## config.mk

```make
export PLATFORM = ihp-sg13g2
export DESIGN_NAME = adc_scan_ctrl
export DESIGN_NICKNAME = d
export VERILOG_FILES = /design/src/rtl/adc_scan_ctrl.sv
export SDC_FILE = /design/constraint.sdc
export NUM_CORES = 1
export LEC_CHECK = 0
export CORE_MARGIN = 17
export CORE_UTILIZATION = 40
export CTS_CLUSTER_SIZE = 6
export DETAILED_ROUTE_END_ITERATION = 8
export DONT_BUFFER_PORTS = 1
export GPL_TIMING_DRIVEN = 0
export PLACE_DENSITY = 0.56
export SKIP_LAST_GASP = 1
export SLEW_MARGIN = 5
export SYNTH_ARGS = -nofsm -noshare
export SYNTH_HDL_FRONTEND = slang
export SYNTH_SLANG_ARGS = --single-unit
```

## constraint.sdc

```tcl
create_clock -name clk -period 1.8 [get_ports clk]
set_clock_uncertainty 0.2 [all_clocks]
set_input_delay 0.27 -clock clk [delete_from_list [all_inputs] [get_ports clk]]
set_output_delay 0.27 -clock clk [all_outputs]
set_load 0.05 [all_outputs]
```

## src/rtl/adc_scan_ctrl.sv

```systemverilog
// adc_scan_ctrl: masked multi-channel scan sequencer driving an SPI ADC master
module adc_scan_ctrl #(
    parameter int NUM_CH  = 4,
    parameter int CH_W    = 2,
    parameter int PERIOD  = 1000,
    parameter int SETTLE  = 8,
    parameter int TIMEOUT = 2048
) (
    input  logic              clk,
    input  logic              rst_n,
    input  logic              enable,
    input  logic              trig,
    input  logic [NUM_CH-1:0] ch_mask,
    input  logic              err_clr,
    output logic              spi_start,
    input  logic              spi_cs_n,
    input  logic [15:0]       spi_data,
    output logic [CH_W-1:0]   ch_sel,
    output logic              smp_valid,
    output logic [CH_W-1:0]   smp_ch,
    output logic [15:0]       smp_data,
    output logic              scan_done,
    output logic              busy,
    output logic              timeout_err,
    output logic              overrun
);
    localparam int PW = $clog2(PERIOD);
    localparam int SW = $clog2(SETTLE + 1);
    localparam int TW = $clog2(TIMEOUT + 1);

    typedef enum logic [2:0] {S_IDLE, S_SETTLE, S_START, S_WAIT_LOW, S_WAIT_HIGH, S_STORE} state_t;

    state_t            state;
    logic [PW-1:0]     pcnt;
    logic [SW-1:0]     scnt;
    logic [TW-1:0]     tcnt;
    logic [NUM_CH-1:0] mask_r;
    logic [CH_W-1:0]   first_ch, nxt_ch;
    logic              nxt_any, tc, req;

    assign tc  = enable && pcnt == PW'(PERIOD - 1);
    assign req = trig || tc;

    always_comb begin
        first_ch = '0;
        nxt_ch   = '0;
        nxt_any  = 1'b0;
        for (int i = NUM_CH - 1; i >= 0; i--) begin
            if (ch_mask[i]) first_ch = CH_W'(i);
            if (mask_r[i] && CH_W'(i) > ch_sel) begin
                nxt_ch  = CH_W'(i);
                nxt_any = 1'b1;
            end
        end
    end

    always_ff @(posedge clk) begin
        if (!rst_n) begin
            state       <= S_IDLE;
            pcnt        <= '0;
            scnt        <= '0;
            tcnt        <= '0;
            mask_r      <= '0;
            spi_start   <= 1'b0;
            ch_sel      <= '0;
            smp_valid   <= 1'b0;
            smp_ch      <= '0;
            smp_data    <= '0;
            scan_done   <= 1'b0;
            busy        <= 1'b0;
            timeout_err <= 1'b0;
            overrun     <= 1'b0;
        end else begin
            spi_start <= 1'b0;
            smp_valid <= 1'b0;
            scan_done <= 1'b0;
            pcnt      <= (!enable || tc) ? '0 : pcnt + 1'b1;
            if (err_clr) begin
                timeout_err <= 1'b0;
                overrun     <= 1'b0;
            end
            if (tc && state != S_IDLE) overrun <= 1'b1;
            case (state)
                S_IDLE: if (req) begin
                    mask_r <= ch_mask;
                    if (ch_mask == '0) scan_done <= 1'b1;
                    else begin
                        ch_sel <= first_ch;
                        scnt   <= '0;
                        state  <= S_SETTLE;
                        busy   <= 1'b1;
                    end
                end
                S_SETTLE: if (scnt == SW'(SETTLE - 1)) begin
                    state     <= S_START;
                    spi_start <= 1'b1;
                    tcnt      <= '0;
                end else scnt <= scnt + 1'b1;
                S_START: begin
                    tcnt  <= tcnt + 1'b1;
                    state <= S_WAIT_LOW;
                end
                // tcnt counts cycles since spi_start, so the abort lands exactly TIMEOUT cycles after it
                S_WAIT_LOW, S_WAIT_HIGH: if (tcnt == TW'(TIMEOUT - 1)) begin
                    timeout_err <= 1'b1;
                    state       <= S_IDLE;
                    busy        <= 1'b0;
                end else begin
                    tcnt <= tcnt + 1'b1;
                    if (state == S_WAIT_LOW && !spi_cs_n) state <= S_WAIT_HIGH;
                    else if (state == S_WAIT_HIGH && spi_cs_n) state <= S_STORE;
                end
                S_STORE: begin
                    smp_data  <= spi_data;
                    smp_ch    <= ch_sel;
                    smp_valid <= 1'b1;
                    if (nxt_any) begin
                        ch_sel <= nxt_ch;
                        scnt   <= '0;
                        state  <= S_SETTLE;
                    end else begin
                        scan_done <= 1'b1;
                        state     <= S_IDLE;
                        busy      <= 1'b0;
                    end
                end
                default: begin
                    state <= S_IDLE;
                    busy  <= 1'b0;
                end
            endcase
        end
    end
endmodule

```

==> run metrics, run 1 <==
final critical delay including setup and external delays=1710 ps; wire length per cell=22.7 um; endpoint type of the worst setup path=flip-flop; unrepaired setup endpoints after global routing=true; core region area=13200 um^2; DRC violation count after routing=0; antenna-violating nets left=0; warnings from Yosys=1; share of the clock period used by the worst path after layout=94.9%; GR Overflow Total=0; first-pass GRT wire length=15.8 mm; type of the worst min-delay path=primary input to flip-flop; result of the run=finished, violations left; number of top-level pins=52; final hold vios=0; area delta synth->final=24.5%; violations in the final reports=fanout limit; Setup TNS Final=0 ps; sequential area share after synthesis=51.7%; die area=22900 um^2; detailed-route via count=2504; leakage=0.434 uW; critical-path maximum fanout=8; worst setup path category=flip-flop to flip-flop; number of max-fanout violations in the final report=1; # H-tree levels=4; row cnt=30; standard cell with the maximum stage delay on the critical path=sg13g2_dfrbpq_1; sort of element at the start of the critical path=flip-flop; max incr delay on CP=220 ps; total power per unit cell area=432 nW/um^2; gate count after technology mapping=320; fmax=586 MHz; highest-count cells in the layout ignoring fill and taps=58 x sg13g2_dfrbpq_1, 58 x sg13g2_tiehi, 32 x sg13g2_nor2_1, 29 x sg13g2_o21ai_1; cell area after layout=6840 um^2; worst relative slew slack=85.2%; die height=151 um; clock root buffer=sg13g2_buf_4; number of pins exceeding their max-slew limit in the final report=0; clk sinks=58; worst-margin pin slew=371 ps; fraction of final layout cells sized beyond drive strength 1=6.16%; data required time of the worst path=1800 ps; WP data arrival=1710 ps; Yosys reg bits=58; half-perimeter wire length after placement=7.23 mm; worst hold slack after final layout=9.78 ps; All-Layer GR Usage=6.27%; number of antenna violations at the first check in global routing=0; clock-pin transition on the worst setup and hold timing paths=30 ps; DR vias/cell=5.72; Initial Util=41.5%; Max-cap violations=0; Iter 0 DRT Violations=128; Skew-Pair Late Insertion Delay=330 ps; Critical Path, Cell by Cell=nand4_1 -> or4_1 -> buf_4 -> buf_2 -> a221oi_1 -> buf_4 -> buf_2 -> o21ai_1 -> a21oi_1; deepest clock path buffer count=2; count of input and output buffers=0; predominant post-synthesis flop cell=sg13g2_dfrbpq_1; number of global-route vias before repair=2595; Net count, final=460; weighted congestion at the end of routability-driven global placement=0.469; maximum ir drop on the vdd rail=8160 uV; Synth cell types=31; Pwr Total=2960 uW; drt pass-1 iters=4; Cell Area, Synth=5490 um^2; maximum number of pins on one net before global-route repair=17; clock tree from TritonCTS=done; antenna diode count=0; number of buffers created by CTS=17; synthesized area per cell=17.2 um^2; width of the chip=151 um; wirelength, routed=9.94 mm; number of well-tap cells placed=0; Final setup viols=0; dpl cell area=6000 um^2
[final timing paths]
path         startpoint       to  slack, ps  cells after the start
max             tcnt[7]  tcnt[8]         90                      9
min              enable  overrun         10                      4
max reg2reg     tcnt[7]  tcnt[8]         90                      9
min reg2reg     scnt[3]  scnt[3]         90                      2
[synthesized netlist by cell type, types with 10 or more instances]
| library cell | n | share of area [%] |
|---|---|---|
| sg13g2_nand2_1 | 21 | 2.8 |
| sg13g2_and2_1 | 27 | 4.5 |
| sg13g2_dfrbpq_1 | 58 | 52 |
| sg13g2_a21oi_1 | 27 | 4.5 |
| sg13g2_nor2_1 | 32 | 4.2 |
| sg13g2_mux2_1 | 24 | 7.9 |
| sg13g2_o21ai_1 | 29 | 4.8 |
| sg13g2_inv_1 | 12 | 1.2 |
| sg13g2_buf_1 | 10 | 1.3 |
[logic make-up after synthesis]
group,Yosys count,share of synthesized area [%]
simple gates,134,22.5
compound gates,68,12.0
flops,58,51.7
buf+inv,26,3.37
mux,24,7.93
xor+xnor,9,2.38
other cells,1,0.132
[report_power, final]
| group | internal, uW | total (uW) | switching [uW] |
|---|---|---|---|
| Clock | 678 | 1060 | 384 |
| Sequential | 1760 | 1780 | 16.0 |
| Combinational | 56.6 | 120 | 63.5 |
[registers in the layout (all words and copies together) (netlist names), 2 cells and up]
register and count:
scnt 4, mask_r 3, pcnt 10, ch_sel 2, state 3, smp_ch 2, tcnt 12, smp_data 16
[layout make-up]
| cell class | instances | area [um^2] |
|---|---|---|
| clock inverters | 6 | 32.7 |
| repair buffers | 38 | 488 |
| flip-flops and latches | 58 | 2840 |
| plain buffers | 14 | 120 |
| tie cells | 58 | 421 |
| fillers | 744 | 6380 |
| clock buffers | 17 | 392 |
| inverters | 12 | 65.3 |
| multi-input cells | 235 | 2480 |
[layer usage]
layer | up-vias | wire length [um] | global-route usage (%) | part of all wire (%)
Metal4 | 2 | 206 | 0 | 2.1
Metal5 | - | 1 | 0 | 0.010
Metal3 | 37 | 4800 | 10.7 | 48
Metal2 | 1127 | 4930 | 14.9 | 50
Metal1 | 1338 | - | - | -
[through the flow]
stage / utilization (%) / setup WS, ps / instances
global route: 51.7 / -2.28 / 438
detailed placement: 45.4 / -74.7 / 390
finish: 51.7 / 92.4 / 438
global placement: 44.7 / 104 / 377
CTS: 51.6 / 63.3 / 438
floorplan: - / 388 / 377
[what timing repair did]
action	in CTS	in global routing
setup endpoints to repair	8	8
pin swaps	1	1
setup buffers	2	0
hold endpoints to repair	28	0
gates resized for setup	2	2
hold buffers	23	0
[worst max-delay path: cells and delay by family (launching register included)]
kind                   cells  cell delay [ps]
AND/OR/NAND/NOR            2              380
flip-flops                 1              220
buffers and inverters      4              450
AO/OA/AOI/OAI              3              320
Power figures use the tool's default switching activity.
==> run 2: changes to the inputs <==
==> constraint.sdc (replaced) <==
create_clock -name clk -period 1.8 [get_ports clk]
set_clock_uncertainty 0.2 [all_clocks]
set_input_delay 0.54 -clock clk [delete_from_list [all_inputs] [get_ports clk]]
set_output_delay 0.54 -clock clk [all_outputs]
set_load 0.05 [all_outputs]
==> run metrics, run 2 (synthesized netlist as in run 1, its figures left out) <==
fmax=587 MHz (+0.21%); switching fraction of total power=15.6% (-0.053 points); worst hold slack after final layout=85.1 ps (+75.3 ps); result of the run=finished, violations left; family with the most delay on the worst path=buffers and inverters; Iter 0 DRT Violations=124 (-3.1%); clock network fraction of total power=36.3% (+0.4 points); Max-cap violations=0 (unchanged); antenna-violating nets left=0 (unchanged); register with the most flip-flops=smp_data; maximum number of pins on one net before global-route repair=17 (unchanged); cell area after layout=6470 um^2 (-5.5%); critical path buffer and inverter count=4 (unchanged); worst-margin pin slew=372 ps (+0.930 ps); number of flip-flops under the largest register name=16 (unchanged); area delta synth->final=17.7%; Combinational Power Share=3.0% (-1.1 points); leakage=0.448 uW (+3.3%); antenna diode count=0 (unchanged); type of the worst min-delay path=flip-flop to flip-flop; maximum ir drop on the vdd rail=5860 uV (-28%); die height=151 um (unchanged); standard cell with the maximum stage delay on the critical path=sg13g2_dfrbpq_1; number of top-level pins=52 (unchanged); internal power component=2470 uW (-1.1%); first-pass GRT wire length=15.2 mm (-4.1%); max incr delay on CP=220 ps (about the same); # H-tree levels=4 (unchanged); clock tree from TritonCTS=done; cell count after placement=390 (unchanged); final instance count without filler cells=415 (-5.3%); DRC violation count after routing=0 (unchanged); total power per unit cell area=452 nW/um^2 (+4.6%); final hold vios=0 (unchanged); sort of element at the start of the critical path=flip-flop; largest registers=smp_data (16), tcnt (12), pcnt (10); wire length per cell=23.1 um (+1.7%); Net count, final=437 (-5.0%); data required time of the worst path=1800 ps (about the same); DR vias/cell=5.84 (+2.1%); half-perimeter wire length after placement=7.23 mm (unchanged); Setup TNS Final=0 ps (unchanged); WP data arrival=1700 ps (about the same); final critical delay including setup and external delays=1700 ps (-3.63 ps); relative contribution of sequential cells to total power=60.7% (+0.7 points); Switching Power=457 uW (-1.5%); number of buffers created by CTS=17 (unchanged); GR Overflow Total=0 (unchanged); die area=22900 um^2 (unchanged); Critical Path, Cell by Cell=nand4_1 -> or4_1 -> buf_4 -> buf_2 -> a221oi_1 -> buf_4 -> buf_2 -> o21ai_1 -> a21oi_1; unrepaired setup endpoints after global routing=true; number of well-tap cells placed=0 (unchanged); detailed-route via count=2422 (-3.3%); worst relative slew slack=85.2% (about the same); number of antenna violations at the first check in global routing=0 (unchanged); width of the chip=151 um (unchanged); endpoint type of the worst setup path=flip-flop; Skew-Pair Late Insertion Delay=330 ps (about the same); count of input and output buffers=0 (unchanged); deepest clock path buffer count=2 (unchanged); number of pins exceeding their max-slew limit in the final report=0 (unchanged); violations in the final reports=fanout limit; number of global-route vias before repair=2483 (-4.3%); drt pass-1 iters=4 (unchanged); number of max-fanout violations in the final report=1 (unchanged); core region area=13200 um^2 (unchanged); worst setup path category=flip-flop to flip-flop; dpl cell area=6000 um^2 (unchanged); clk sinks=58 (unchanged); fraction of final layout cells sized beyond drive strength 1=6.51% (+0.34 points); All-Layer GR Usage=6.07% (-0.20 points); Pwr Total=2930 uW (-1.1%); clock root buffer=sg13g2_buf_4; wirelength, routed=9.58 mm (-3.7%); Final setup viols=0 (unchanged); critical-path maximum fanout=8 (unchanged); weighted congestion at the end of routability-driven global placement=0.469 (unchanged); clock-pin transition on the worst setup and hold timing paths=30 ps (about the same); row cnt=30 (unchanged); number of hold buffers added after CTS=0 (-100%); share of the clock period used by the worst path after layout=94.7% (-0.20 points); highest-count cells in the layout ignoring fill and taps=58 x sg13g2_dfrbpq_1, 58 x sg13g2_tiehi, 32 x sg13g2_nor2_1, 29 x sg13g2_o21ai_1; Initial Util=41.5% (unchanged)
-- run 2: cell count changes in the layout (fill, tap and decap cells not counted) --
cell	delta
sg13g2_dlygate4sd3_1	-23
-- run 2: timing repair --
| item | CTS | global route |
|---|---|---|
| setup buffers | 2 | 0 |
| setup endpoints to repair | 8 | 8 |
| resized for setup | 2 | 2 |
| pin swaps | 1 | 1 |
-- run 2: path summary, 6_finish.rpt --
kind	startpoint	endpoint	slack [ps]	depth (start not counted)
max reg2reg	tcnt[7]	tcnt[8]	100	9
min reg2reg	scnt[3]	scnt[3]	90	2
max	tcnt[7]	tcnt[8]	100	9
min	scnt[3]	scnt[3]	90	2
-- run 2: area by class of cell --
class	instances	area, um^2
fill	774	6760
sequential	58	2840
multi-input combinational	235	2480
tie	58	421
clock buffer	17	392
buffer	14	120
timing repair buffer	15	112
inverter	12	65.3
clock inverter	6	32.7
-- run 2: worst min-delay path, stage by stage (launching register included) --
cell and delay [ps]:
sg13g2_dfrbpq_1 180, sg13g2_nand2_1 40, sg13g2_a21oi_1 30
-- run 2: per-layer routing --
layer / wire length [um] / GRT usage, % / vias up
Metal4: 226 / 0 / 4
Metal2: 4750 / 14.4 / 1080
Metal5: 6 / 0 / -
Metal1: - / - / 1294
Metal3: 4600 / 10.3 / 44
-- run 2: per-stage QoR --
step	setup slack, ps	utilization, %
3_5_place_dp	-168	45.4
3_3_place_gp	-166	44.7
2_1_floorplan	118	-
4_1_cts	63.3	48.8
6_report	96.0	48.9
5_1_grt	-2.28	48.9
-- run 2: power groups by stage --
stage / logic, uW / registers, uW / clock network, uW
floorplan: 65.8 / 1790 / 0
global placement: 81.6 / 1790 / 0
detailed placement: 86.4 / 1790 / 0
CTS: 87.1 / 1780 / 1090
global route: 100 / 1780 / 1150
finish: 87.7 / 1780 / 1060
